[config.mk]
export PLATFORM = ihp-sg13g2
export DESIGN_NAME = mem_access_ctrl
export DESIGN_NICKNAME = d
export VERILOG_FILES = /design/src/rtl/mem_access_ctrl.sv
export SDC_FILE = /design/constraint.sdc
export NUM_CORES = 1
export LEC_CHECK = 0
export BUFFER_PORTS_ARGS = -buffer_cell sg13g2_buf_2
export CAP_MARGIN = 20
export CORE_MARGIN = 20
export CORE_UTILIZATION = 59
export DETAILED_ROUTE_END_ITERATION = 6
export PLACE_DENSITY = 0.88
export SLEW_MARGIN = 20
export SYNTH_ARGS = -nofsm -noshare
export SYNTH_HDL_FRONTEND = slang
export SYNTH_SLANG_ARGS = --single-unit
[constraint.sdc]
create_clock -name clk -period 3.4 [get_ports clk]
set_input_delay 0.68 -clock clk [delete_from_list [all_inputs] [get_ports clk]]
set_output_delay 0.68 -clock clk [all_outputs]
set_load 0.02 [all_outputs]
[src/rtl/mem_access_ctrl.sv]
// mem_access_ctrl: byte/halfword/word load-store controller in front of a
// single-port word memory whose read data is combinational. Sub-word stores
// are done as read-modify-write (RD then WR). Byte lanes are big-endian.
// Optional build macro MEM_ALIGN_CHECK_EN: when defined, misaligned halfword
// and word requests complete immediately with resp_err=1 and no memory
// access; when undefined, halfword/word ops silently drop the low address bits.
module mem_access_ctrl (
  input  logic        clk,
  input  logic        rst,
  input  logic        req_valid,
  output logic        req_ready,
  input  logic [2:0]  req_op,
  input  logic [31:0] req_addr,
  input  logic [31:0] req_wdata,
  output logic        resp_valid,
  output logic [31:0] resp_rdata,
  output logic        resp_err,
  output logic        mem_ce,
  output logic        mem_we,
  output logic [31:0] mem_addr,
  output logic [31:0] mem_wdata,
  input  logic [31:0] mem_rdata
);

  typedef enum logic [1:0] {IDLE, RD, WR, RESP} state_t;
  typedef enum logic [2:0] {
    OP_LB  = 3'd0,
    OP_LBU = 3'd1,
    OP_LH  = 3'd2,
    OP_LHU = 3'd3,
    OP_LW  = 3'd4,
    OP_SB  = 3'd5,
    OP_SH  = 3'd6,
    OP_SW  = 3'd7
  } op_t;

  state_t      state, state_next;
  op_t         op_in, op_q;
  logic [31:0] addr_q, wdata_q, word_q, rdata_q;
  logic        err_q;
  logic        accept, misaligned, store_q;
  logic [7:0]  lane_b;
  logic [15:0] lane_h;
  logic [31:0] load_ext, merged;

  assign op_in     = op_t'(req_op);
  assign req_ready = (state == IDLE) && !rst;
  assign accept    = req_valid && req_ready;
  assign store_q   = op_q inside {OP_SB, OP_SH, OP_SW};

`ifdef MEM_ALIGN_CHECK_EN
  assign misaligned = ((op_in inside {OP_LH, OP_LHU, OP_SH}) && req_addr[0]) ||
                      ((op_in inside {OP_LW, OP_SW}) && (req_addr[1:0] != 2'b00));
`else
  assign misaligned = 1'b0;
`endif

  // State register.
  always_ff @(posedge clk) begin
    // NOTE: sequential state uses non-blocking assignments so every flop
    // samples the pre-edge values of its neighbours.
    if (rst) state <= IDLE;
    else     state <= state_next;
  end

  // Request capture, read-word capture and the held load result.
  always_ff @(posedge clk) begin
    // NOTE: only the flags that reach the outputs are reset; op/addr/data
    // captures are always written before they are used.
    if (rst) begin
      rdata_q <= '0;
      err_q   <= 1'b0;
    end else begin
      if (accept) begin
        op_q    <= op_in;
        addr_q  <= req_addr;
        wdata_q <= req_wdata;
        err_q   <= misaligned;
      end
      if (state == RD) begin
        word_q <= mem_rdata;
        if (!store_q) rdata_q <= load_ext;
      end
    end
  end

  // Next-state decode.
  always_comb begin
    // NOTE: default first so no path leaves state_next unassigned (no latch).
    state_next = state;
    case (state)
      IDLE: if (accept) begin
        if (misaligned)           state_next = RESP;
        else if (op_in == OP_SW)  state_next = WR;
        else                      state_next = RD;
      end
      RD:   state_next = (op_q inside {OP_SB, OP_SH}) ? WR : RESP;
      WR:   state_next = RESP;
      RESP: state_next = IDLE;
      default: state_next = IDLE;
    endcase
  end

  // Select the addressed big-endian lane of the read word and extend it.
  always_comb begin
    lane_b = mem_rdata[31:24];
    case (addr_q[1:0])
      2'd0: lane_b = mem_rdata[31:24];
      2'd1: lane_b = mem_rdata[23:16];
      2'd2: lane_b = mem_rdata[15:8];
      2'd3: lane_b = mem_rdata[7:0];
      default: lane_b = mem_rdata[31:24];
    endcase
    lane_h   = addr_q[1] ? mem_rdata[15:0] : mem_rdata[31:16];
    load_ext = mem_rdata;
    case (op_q)
      OP_LB:   load_ext = {{24{lane_b[7]}}, lane_b};
      OP_LBU:  load_ext = {24'h0, lane_b};
      OP_LH:   load_ext = {{16{lane_h[15]}}, lane_h};
      OP_LHU:  load_ext = {16'h0, lane_h};
      default: load_ext = mem_rdata;
    endcase
  end

  // Replace the addressed lane of the captured read word for SB/SH.
  always_comb begin
    merged = word_q;
    if (op_q == OP_SB) begin
      case (addr_q[1:0])
        2'd0: merged[31:24] = wdata_q[7:0];
        2'd1: merged[23:16] = wdata_q[7:0];
        2'd2: merged[15:8]  = wdata_q[7:0];
        2'd3: merged[7:0]   = wdata_q[7:0];
        default: merged = word_q;
      endcase
    end else if (addr_q[1]) begin
      merged[15:0] = wdata_q[15:0];
    end else begin
      merged[31:16] = wdata_q[15:0];
    end
  end

  // Memory port drive; enables are killed combinationally by reset.
  always_comb begin
    mem_ce    = 1'b0;
    mem_we    = 1'b0;
    mem_addr  = '0;
    mem_wdata = '0;
    if (state == RD || state == WR) begin
      mem_ce   = !rst;
      mem_addr = {addr_q[31:2], 2'b00};
    end
    if (state == WR) begin
      mem_we    = !rst;
      mem_wdata = (op_q == OP_SW) ? wdata_q : merged;
    end
  end

  assign resp_valid = (state == RESP);
  assign resp_err   = (state == RESP) && err_q;
  assign resp_rdata = ((state == RESP) && (store_q || err_q)) ? '0 : rdata_q;

endmodule
==> results of run 1 <==
## Yosys cell counts (2+ instances only)
| cell | number |
|---|---|
| sg13g2_mux2_1 | 110 |
| sg13g2_a21oi_1 | 59 |
| sg13g2_nor3_1 | 3 |
| sg13g2_nand3_1 | 24 |
| sg13g2_nor2b_2 | 2 |
| sg13g2_o21ai_1 | 87 |
| sg13g2_nor2b_1 | 17 |
| sg13g2_inv_1 | 45 |
| sg13g2_a21o_1 | 18 |
| sg13g2_a22oi_1 | 9 |
| sg13g2_and4_1 | 17 |
| sg13g2_and3_1 | 6 |
| sg13g2_buf_2 | 22 |
| sg13g2_buf_1 | 33 |
| sg13g2_and2_1 | 41 |
| sg13g2_nor2_1 | 23 |
| sg13g2_buf_8 | 5 |
| sg13g2_dfrbpq_1 | 133 |
| sg13g2_nand3b_1 | 3 |
| sg13g2_buf_4 | 14 |
| sg13g2_nand2_1 | 28 |
| sg13g2_nand2b_1 | 18 |
| sg13g2_a221oi_1 | 23 |
## layout by cell type (no fill, tap or decap), types with 2 or more instances in the layout
master and n:
sg13g2_a21o_1 18, sg13g2_a21oi_1 59, sg13g2_a221oi_1 23, sg13g2_a22oi_1 9
sg13g2_and2_1 41, sg13g2_and3_1 6, sg13g2_and4_1 17, sg13g2_buf_1 73
sg13g2_buf_16 16, sg13g2_buf_2 200, sg13g2_buf_8 33, sg13g2_dfrbpq_1 133
sg13g2_inv_1 50, sg13g2_mux2_1 110, sg13g2_nand2_1 28, sg13g2_nand2b_1 18
sg13g2_nand3_1 24, sg13g2_nand3b_1 3, sg13g2_nor2_1 23, sg13g2_nor2b_1 17
sg13g2_nor2b_2 2, sg13g2_nor3_1 3, sg13g2_o21ai_1 87, sg13g2_tiehi 133
sg13g2_tielo 3
## stage by stage
step	util [%]	cell area (um^2)	setup WS, ns	std cells	hold WS, ns
2_1_floorplan	-	14300	1.60	882	0.279
3_3_place_gp	71.7	15800	1.40	1080	0.299
3_5_place_dp	71.7	15800	1.30	1080	0.302
4_1_cts	78.6	17400	0.919	1134	0.309
5_1_grt	78.6	17400	0.756	1134	0.321
6_report	78.6	17400	0.880	1134	0.309
## logic make-up after synthesis
group                  Yosys count  share of synthesized area, %
other                            2                         0.109
AND/OR/NAND/NOR                186                          13.1
XOR/XNOR                         1                         0.109
AO/OA/AOI/OAI                  196                          14.9
buffers and inverters          120                          7.89
multiplexers                   110                          15.0
flip-flops                     133                          48.9
## worst max path at each step
stage | endpoint | from | cells past startpoint | slack [ns]
2_1_floorplan | mem_wdata[14] | op_q[2] | 8 | 1.60
3_3_place_gp | wdata_q[2] | rst | 7 | 1.40
3_5_place_dp | mem_wdata[9] | op_q[1] | 6 | 1.30
4_1_cts | mem_wdata[8] | op_q[1] | 6 | 0.92
5_1_grt | mem_wdata[8] | op_q[1] | 6 | 0.76
6_report | mem_wdata[9] | op_q[1] | 6 | 0.88
## worst max-delay path, stage by stage, from the launching register on
cell             delay, ns
sg13g2_dfrbpq_1       0.21
sg13g2_buf_1          0.14
sg13g2_nand3b_1       0.25
sg13g2_o21ai_1        0.39
sg13g2_nand2_1        0.18
sg13g2_a221oi_1       0.17
sg13g2_buf_2          0.14
## report_power, final
group	total, uW	switching (uW)	internal (uW)
Sequential	3030	229	2800
Clock	1970	574	1400
Combinational	1580	874	710
## sequential cells by signal (all words and copies together) (netlist names)
register / count
addr_q: 32
op_q: 3
wdata_q: 32
rdata_q: 32
state: 2
word_q: 32
## cell type report
type                    count  area, um^2
fillers                   864        4720
flip-flops and latches    133        6520
tie cells                 136         987
clock buffers              49        1500
repair buffers            273        2340
inverters                  45         245
multi-input cells         493        5740
clock inverters             5        27.2
## layer usage
layer / wire length (um) / vias up
Metal4: 1950 / 2
Metal1: - / 3347
Metal5: 4 / -
Metal2: 16900 / 3048
Metal3: 14200 / 261
==> flow_summary.html, run 1 <==
<table>
<tr><th>Metric</th><th>Value</th></tr>
<tr><th colspan="2">Place</th></tr>
<tr><td>Detailed placement HPWL</td><td>25100 um</td></tr>
<tr><td>Count of input and output buffers</td><td>199</td></tr>
<tr><td>Routability-driven placement congestion ratio</td><td>0.577</td></tr>
<tr><th colspan="2">GRT</th></tr>
<tr><td>Number of antenna violations at the first check in global routing</td><td>0</td></tr>
<tr><td>Busiest metal layer after global routing</td><td>Metal2</td></tr>
<tr><td>Global Route Metal4 Usage</td><td>0.656%</td></tr>
<tr><td>Metal3 Usage GRT</td><td>18.5%</td></tr>
<tr><td>Total gr overflow</td><td>0</td></tr>
<tr><td>Via count of the first global-routing pass</td><td>6774</td></tr>
<tr><td>First-pass GRT wire length</td><td>49000 um</td></tr>
<tr><td>Overall routing resource usage</td><td>12.0%</td></tr>
<tr><td>GRT Metal2 Usage</td><td>between 30% and 40%</td></tr>
<tr><td>Largest net degree at the start of global routing</td><td>17</td></tr>
<tr><th colspan="2">Clocking</th></tr>
<tr><td>Total of cells resized after clock tree synthesis</td><td>0</td></tr>
<tr><td>Clk Latency, worst-skew pair</td><td>0.36 ns</td></tr>
<tr><td>Reg clk slew, reported paths</td><td>0.02 ns</td></tr>
<tr><td>CTS root buf</td><td>sg13g2_buf_8</td></tr>
<tr><td>Maximum root-to-sink buffer count</td><td>3</td></tr>
<tr><td>Hold buffer count at CTS</td><td>0</td></tr>
<tr><td>CTS Sinks</td><td>roughly 130</td></tr>
<tr><td>Num CTS Buffers</td><td>just under 50</td></tr>
<tr><td>Number of post-CTS setup repair buffers</td><td>0</td></tr>
<tr><td>H-Tree Level Count</td><td>5</td></tr>
<tr><td>TritonCTS clock tree</td><td>built</td></tr>
<tr><th colspan="2">Setup path</th></tr>
<tr><td>Startpoint Class</td><td>flip-flop</td></tr>
<tr><td>Crit path max fanout</td><td>8</td></tr>
<tr><td>Data required time of the critical path</td><td>~2.7 ns</td></tr>
<tr><td>Worst R2R Path Depth</td><td>7</td></tr>
<tr><td>Capturing point of the worst reg2reg path</td><td>rdata_q[1]</td></tr>
<tr><td>Sort of element at the end of the critical path</td><td>primary output</td></tr>
<tr><td>Path type of the worst setup path</td><td>flip-flop to primary output</td></tr>
<tr><td>Data arrival time of the worst path</td><td>between 1.5 and 2 ns</td></tr>
<tr><td>Flop2flop setup slack</td><td>1.74 ns</td></tr>
<tr><td>Worst reg2reg startpoint</td><td>op_q[0]</td></tr>
<tr><th colspan="2">Logic synthesis</th></tr>
<tr><td>Count of state elements after synthesis</td><td>133</td></tr>
<tr><td>Cell type with the largest total area after synthesis</td><td>sg13g2_dfrbpq_1</td></tr>
<tr><td>Predominant post-synthesis flop cell</td><td>sg13g2_dfrbpq_1</td></tr>
<tr><td>Leading post-synthesis cells by cell area</td><td>sg13g2_dfrbpq_1 (49%), sg13g2_mux2_1 (15%), sg13g2_o21ai_1 (5.9%)</td></tr>
<tr><td>Top cell type's share of synthesized area</td><td>48.9%</td></tr>
<tr><td>Synth cell types</td><td>31</td></tr>
<tr><td>Mapped Cells</td><td>approximately 750</td></tr>
<tr><td>Post-synthesis area per instance</td><td>17.8 um^2</td></tr>
<tr><td>Cell area after technology mapping</td><td>around 13000 um^2</td></tr>
<tr><td>Sequential-to-total area share from yosys stat</td><td>48.9%</td></tr>
<tr><td>Warnings, synthesis</td><td>1</td></tr>
<tr><th colspan="2">Finish</th></tr>
<tr><td>Total Nets Final</td><td>between 1k and 1.5k</td></tr>
<tr><td>Share of cells above drive strength 1</td><td>about 22%</td></tr>
<tr><td>Total inserted antenna cells</td><td>0</td></tr>
<tr><td>Area grow syn2layout</td><td>30.4%</td></tr>
<tr><th colspan="2">Timing</th></tr>
<tr><td>Setup violation total in the final timing report</td><td>0</td></tr>
<tr><td>Sum Neg Setup Slack</td><td>0 ns</td></tr>
<tr><td>Min cycle time layout</td><td>2.52 ns</td></tr>
<tr><td>Worst slew margin relative to its limit</td><td>84.9%</td></tr>
<tr><td>Final cycle utilization of the critical path</td><td>~74%</td></tr>
<tr><td>Unrepaired setup endpoints after global routing</td><td>false</td></tr>
<tr><td>Actual transition at the worst max-transition pin</td><td>0.379 ns</td></tr>
<tr><td>Max-fanout violation count</td><td>1</td></tr>
<tr><td>Setup clock skew after layout</td><td>0.00733 ns</td></tr>
<tr><td>Final slew viol count</td><td>0</td></tr>
<tr><td>Hold Vio Cnt, Final</td><td>0</td></tr>
<tr><td>Max Clock Freq</td><td>slightly below 400 MHz</td></tr>
<tr><th colspan="2">Floorplanning</th></tr>
<tr><td>Height of the die</td><td>190 um</td></tr>
<tr><td>Core region area</td><td>about 22000 um^2</td></tr>
<tr><td>Ports</td><td>203</td></tr>
<tr><td>Die X</td><td>190 um</td></tr>
<tr><td>Number of tap cells inserted</td><td>0</td></tr>
<tr><td>Overall die area</td><td>between 30000 and 40000 um^2</td></tr>
<tr><td>Initial cell density of the core</td><td>60.3%</td></tr>
<tr><td>Rows</td><td>39</td></tr>
<tr><th colspan="2">Min path</th></tr>
<tr><td>Cell count of the worst hold path</td><td>2</td></tr>
<tr><td>Kind of path behind the tightest hold check</td><td>flip-flop to flip-flop</td></tr>
<tr><td>Endpoint, Worst Hold</td><td>word_q[17]</td></tr>
<tr><td>Start point of the worst hold path</td><td>word_q[17]</td></tr>
<tr><th colspan="2">Detailed routing</th></tr>
<tr><td>Post-DRT Antenna Nets</td><td>0</td></tr>
<tr><td>Via-to-Cell Ratio</td><td>just under 6</td></tr>
<tr><td>Number of design rule violations left after detail routing</td><td>0</td></tr>
<tr><td>Routed wire length</td><td>approximately 33000 um</td></tr>
<tr><td>DR iter-0 viols</td><td>approximately 420</td></tr>
<tr><td>Vias after detailed routing</td><td>6658</td></tr>
<tr><td>Avg WL per Cell</td><td>around 29 um</td></tr>
<tr><td>Iteration count of the initial detailed-routing pass</td><td>5</td></tr>
<tr><th colspan="2">Pwr</th></tr>
<tr><td>Worst IR drop on VDD</td><td>between 0.007 and 0.008 V</td></tr>
<tr><td>PD cells</td><td>380 nW/um^2</td></tr>
<tr><td>Lkg Pwr</td><td>0.439 uW</td></tr>
<tr><td>Power Total</td><td>6590 uW</td></tr>
<tr><th colspan="2">Status</th></tr>
<tr><td>Outcome</td><td>finished with violations</td></tr>
<tr><td>Violations in the final reports</td><td>max-fanout violations</td></tr>
<tr><th colspan="2">Job</th></tr>
<tr><td>Count of max-cap constraint violations</td><td>0</td></tr>
</table>
No activity file was read; power rests on OpenSTA's default activity.
==> run 2: changes to the inputs <==
--- a/config.mk
+++ b/config.mk
@@ -8,9 +8,9 @@
 export BUFFER_PORTS_ARGS = -buffer_cell sg13g2_buf_2
 export CAP_MARGIN = 20
 export CORE_MARGIN = 20
-export CORE_UTILIZATION = 59
+export CORE_UTILIZATION = 49
 export DETAILED_ROUTE_END_ITERATION = 6
-export PLACE_DENSITY = 0.88
+export PLACE_DENSITY = 0.78
 export SLEW_MARGIN = 20
 export SYNTH_ARGS = -nofsm -noshare
 export SYNTH_HDL_FRONTEND = slang
==> constraint.sdc (replaced) <==
create_clock -name clk -period 2.15 [get_ports clk]
set_input_delay 0.43 -clock clk [delete_from_list [all_inputs] [get_ports clk]]
set_output_delay 0.43 -clock clk [all_outputs]
set_load 0.02 [all_outputs]
==> flow_summary.html, run 2 (synthesized netlist as in run 1, its figures left out) <==
<table>
<tr><th>Metric</th><th>Value</th></tr>
<tr><th colspan="2">Pwr</th></tr>
<tr><td>Power Total</td><td>10400 uW (+58%)</td></tr>
<tr><td>Lkg Pwr</td><td>0.653 uW (+49%)</td></tr>
<tr><td>PD cells</td><td>595 nW/um^2 (+57%)</td></tr>
<tr><td>Worst IR drop on VDD</td><td>0.00610 V (-22%)</td></tr>
<tr><th colspan="2">Finish</th></tr>
<tr><td>Area grow syn2layout</td><td>31.4%</td></tr>
<tr><td>Total area of multi-input combinational cells</td><td>5740 um^2 (unchanged)</td></tr>
<tr><td>Seq. cell area</td><td>6520 um^2 (unchanged)</td></tr>
<tr><td>Commonest cells after routing, fill and taps aside</td><td>sg13g2_buf_2 (208), sg13g2_dfrbpq_1 (133), sg13g2_tiehi (133), sg13g2_mux2_1 (110), sg13g2_o21ai_1 (87)</td></tr>
<tr><td>Total Nets Final</td><td>1241 (+0.65%)</td></tr>
<tr><td>Post-route cell area</td><td>17500 um^2 (+0.84%)</td></tr>
<tr><td>Final cell utilization of the core</td><td>67.0% (-12 points)</td></tr>
<tr><td>Most common cell after layout, fill and taps aside</td><td>sg13g2_buf_2</td></tr>
<tr><td>Share of cells above drive strength 1</td><td>23.3% (+0.98 points)</td></tr>
<tr><td>Total inserted antenna cells</td><td>0 (unchanged)</td></tr>
<tr><td>Count of filler cells inserted in the layout</td><td>1326 (+53%)</td></tr>
<tr><th colspan="2">Clocking</th></tr>
<tr><td>Num CTS Buffers</td><td>49 (unchanged)</td></tr>
<tr><td>Clk Latency, worst-skew pair</td><td>0.37 ns (about the same)</td></tr>
<tr><td>TritonCTS clock tree</td><td>built</td></tr>
<tr><td>CTS root buf</td><td>sg13g2_buf_8</td></tr>
<tr><td>Hold buffer count at CTS</td><td>0 (unchanged)</td></tr>
<tr><td>Maximum root-to-sink buffer count</td><td>3 (unchanged)</td></tr>
<tr><td>H-Tree Level Count</td><td>5 (unchanged)</td></tr>
<tr><td>CTS Sinks</td><td>133 (unchanged)</td></tr>
<tr><td>Reg clk slew, reported paths</td><td>0.02 ns (about the same)</td></tr>
<tr><th colspan="2">Timing</th></tr>
<tr><td>Setup violation total in the final timing report</td><td>0 (unchanged)</td></tr>
<tr><td>Max-fanout violation count</td><td>1 (unchanged)</td></tr>
<tr><td>Setup clock skew after layout</td><td>0.00816 ns (+0.000832 ns)</td></tr>
<tr><td>Max Clock Freq</td><td>495 MHz</td></tr>
<tr><td>Worst slew margin relative to its limit</td><td>78.2% (-6.6 points)</td></tr>
<tr><td>Unrepaired setup endpoints after global routing</td><td>true</td></tr>
<tr><td>Min cycle time layout</td><td>2.02 ns</td></tr>
<tr><td>Hold WS</td><td>0.249 ns (-0.0606 ns)</td></tr>
<tr><td>Final cycle utilization of the critical path</td><td>roughly 94%</td></tr>
<tr><td>Hold Vio Cnt, Final</td><td>0 (unchanged)</td></tr>
<tr><td>Actual transition at the worst max-transition pin</td><td>0.545 ns (+0.167 ns)</td></tr>
<tr><td>Final slew viol count</td><td>0 (unchanged)</td></tr>
<tr><th colspan="2">Floorplanning</th></tr>
<tr><td>Initial cell density of the core</td><td>50.9% (-9.4 points)</td></tr>
<tr><td>Core region area</td><td>26100 um^2 (+18%)</td></tr>
<tr><td>Number of tap cells inserted</td><td>0 (unchanged)</td></tr>
<tr><td>Rows</td><td>42 (+7.7%)</td></tr>
<tr><td>Overall die area</td><td>42000 um^2 (+16%)</td></tr>
<tr><td>Die X</td><td>205 um (+7.7%)</td></tr>
<tr><td>Ports</td><td>203 (unchanged)</td></tr>
<tr><td>Height of the die</td><td>205 um (+7.7%)</td></tr>
<tr><th colspan="2">GRT</th></tr>
<tr><td>Via count of the first global-routing pass</td><td>6578 (-2.9%)</td></tr>
<tr><td>Largest net degree at the start of global routing</td><td>17 (unchanged)</td></tr>
<tr><td>Total gr overflow</td><td>0 (unchanged)</td></tr>
<tr><td>First-pass GRT wire length</td><td>47800 um (-2.5%)</td></tr>
<tr><td>Number of antenna violations at the first check in global routing</td><td>0 (unchanged)</td></tr>
<tr><td>Overall routing resource usage</td><td>10.2% (-1.8 points)</td></tr>
<tr><th colspan="2">Status</th></tr>
<tr><td>Violations in the final reports</td><td>max-fanout violations</td></tr>
<tr><td>Outcome</td><td>finished with violations</td></tr>
<tr><th colspan="2">Detailed routing</th></tr>
<tr><td>Post-DRT Antenna Nets</td><td>0 (unchanged)</td></tr>
<tr><td>Avg WL per Cell</td><td>28.4 um (-2.6%)</td></tr>
<tr><td>Via-to-Cell Ratio</td><td>5.50 (-6.3%)</td></tr>
<tr><td>Number of design rule violations left after detail routing</td><td>0 (unchanged)</td></tr>
<tr><td>Routed wire length</td><td>32500 um (-1.9%)</td></tr>
<tr><td>Iteration count of the initial detailed-routing pass</td><td>4 (-1)</td></tr>
<tr><td>DR iter-0 viols</td><td>268 (-36%)</td></tr>
<tr><td>Vias after detailed routing</td><td>6282 (-5.6%)</td></tr>
<tr><th colspan="2">Job</th></tr>
<tr><td>Count of max-cap constraint violations</td><td>0 (unchanged)</td></tr>
<tr><th colspan="2">Place</th></tr>
<tr><td>Routability-driven placement congestion ratio</td><td>0.579 (+0.33%)</td></tr>
<tr><td>Post-place instance area</td><td>15900 um^2 (+0.58%)</td></tr>
<tr><td>Detailed placement HPWL</td><td>26300 um (+4.8%)</td></tr>
<tr><td>Count of input and output buffers</td><td>199 (unchanged)</td></tr>
<tr><th colspan="2">Setup path</th></tr>
<tr><td>Data arrival time of the worst path</td><td>1.59 ns (-0.25 ns)</td></tr>
<tr><td>Startpoint Class</td><td>flip-flop</td></tr>
<tr><td>Crit path max fanout</td><td>8 (unchanged)</td></tr>
<tr><td>Data required time of the critical path</td><td>1.72 ns (-1.00 ns)</td></tr>
<tr><td>Path type of the worst setup path</td><td>flip-flop to primary output</td></tr>
<tr><td>Sort of element at the end of the critical path</td><td>primary output</td></tr>
<tr><th colspan="2">Min path</th></tr>
<tr><td>Kind of path behind the tightest hold check</td><td>primary input to flip-flop</td></tr>
</table>
## run 2: path summary, 6_finish.rpt
path	cells after the start	to	slack, ns	startpoint
setup / recovery	6	mem_wdata[13]	0.13	op_q[2]
hold / removal	2	state[1]	0.25	rst
setup reg to reg	6	rdata_q[29]	0.51	op_q[0]
hold reg to reg	2	word_q[23]	0.31	word_q[23]
## run 2: stage by stage
stage          instances  worst slack, ns  TNS (ns)
5_1_grt             1142         -0.00253  -0.00488
4_1_cts             1138          0.00550         0
3_5_place_dp        1084            0.423         0
2_1_floorplan        882            0.604         0
3_3_place_gp        1084            0.500         0
6_report            1142            0.131         0
## run 2: metal layers
layer / GRT usage, % / up-vias / wire, um
Metal2: 25.7 / 2779 / 17400
Metal1: - / 3371 / -
Metal5: 0 / - / 43
Metal3: 16.2 / 129 / 14300
Metal4: 0.0527 / 3 / 745
## run 2: area by class of cell
| cell class | instances | share of cell area, % |
|---|---|---|
| clock buffer | 49 | 8.59 |
| clock inverter | 5 | 0.155 |
| inverter | 45 | 1.40 |
| multi-input combinational | 493 | 32.8 |
| sequential | 133 | 37.2 |
| tie | 136 | 5.64 |
| timing repair buffer | 281 | 14.2 |
## run 2: report_power, final
group	total (uW)	internal, uW	switching (uW)
logic	2510	1150	1360
registers	4790	4440	354
clock network	3120	2210	909
## run 2: repair_timing
action	CTS	global route
resized for setup	0	3
endpoints found under the setup margin	0	16
setup buffers	0	4
## run 2: worst max-delay path: stages, from the launching register on
cell and delay [ns]:
sg13g2_dfrbpq_1 0.22, sg13g2_buf_1 0.14, sg13g2_and3_1 0.19, sg13g2_buf_1 0.18, sg13g2_buf_1 0.22, sg13g2_a221oi_1 0.15, sg13g2_buf_2 0.13
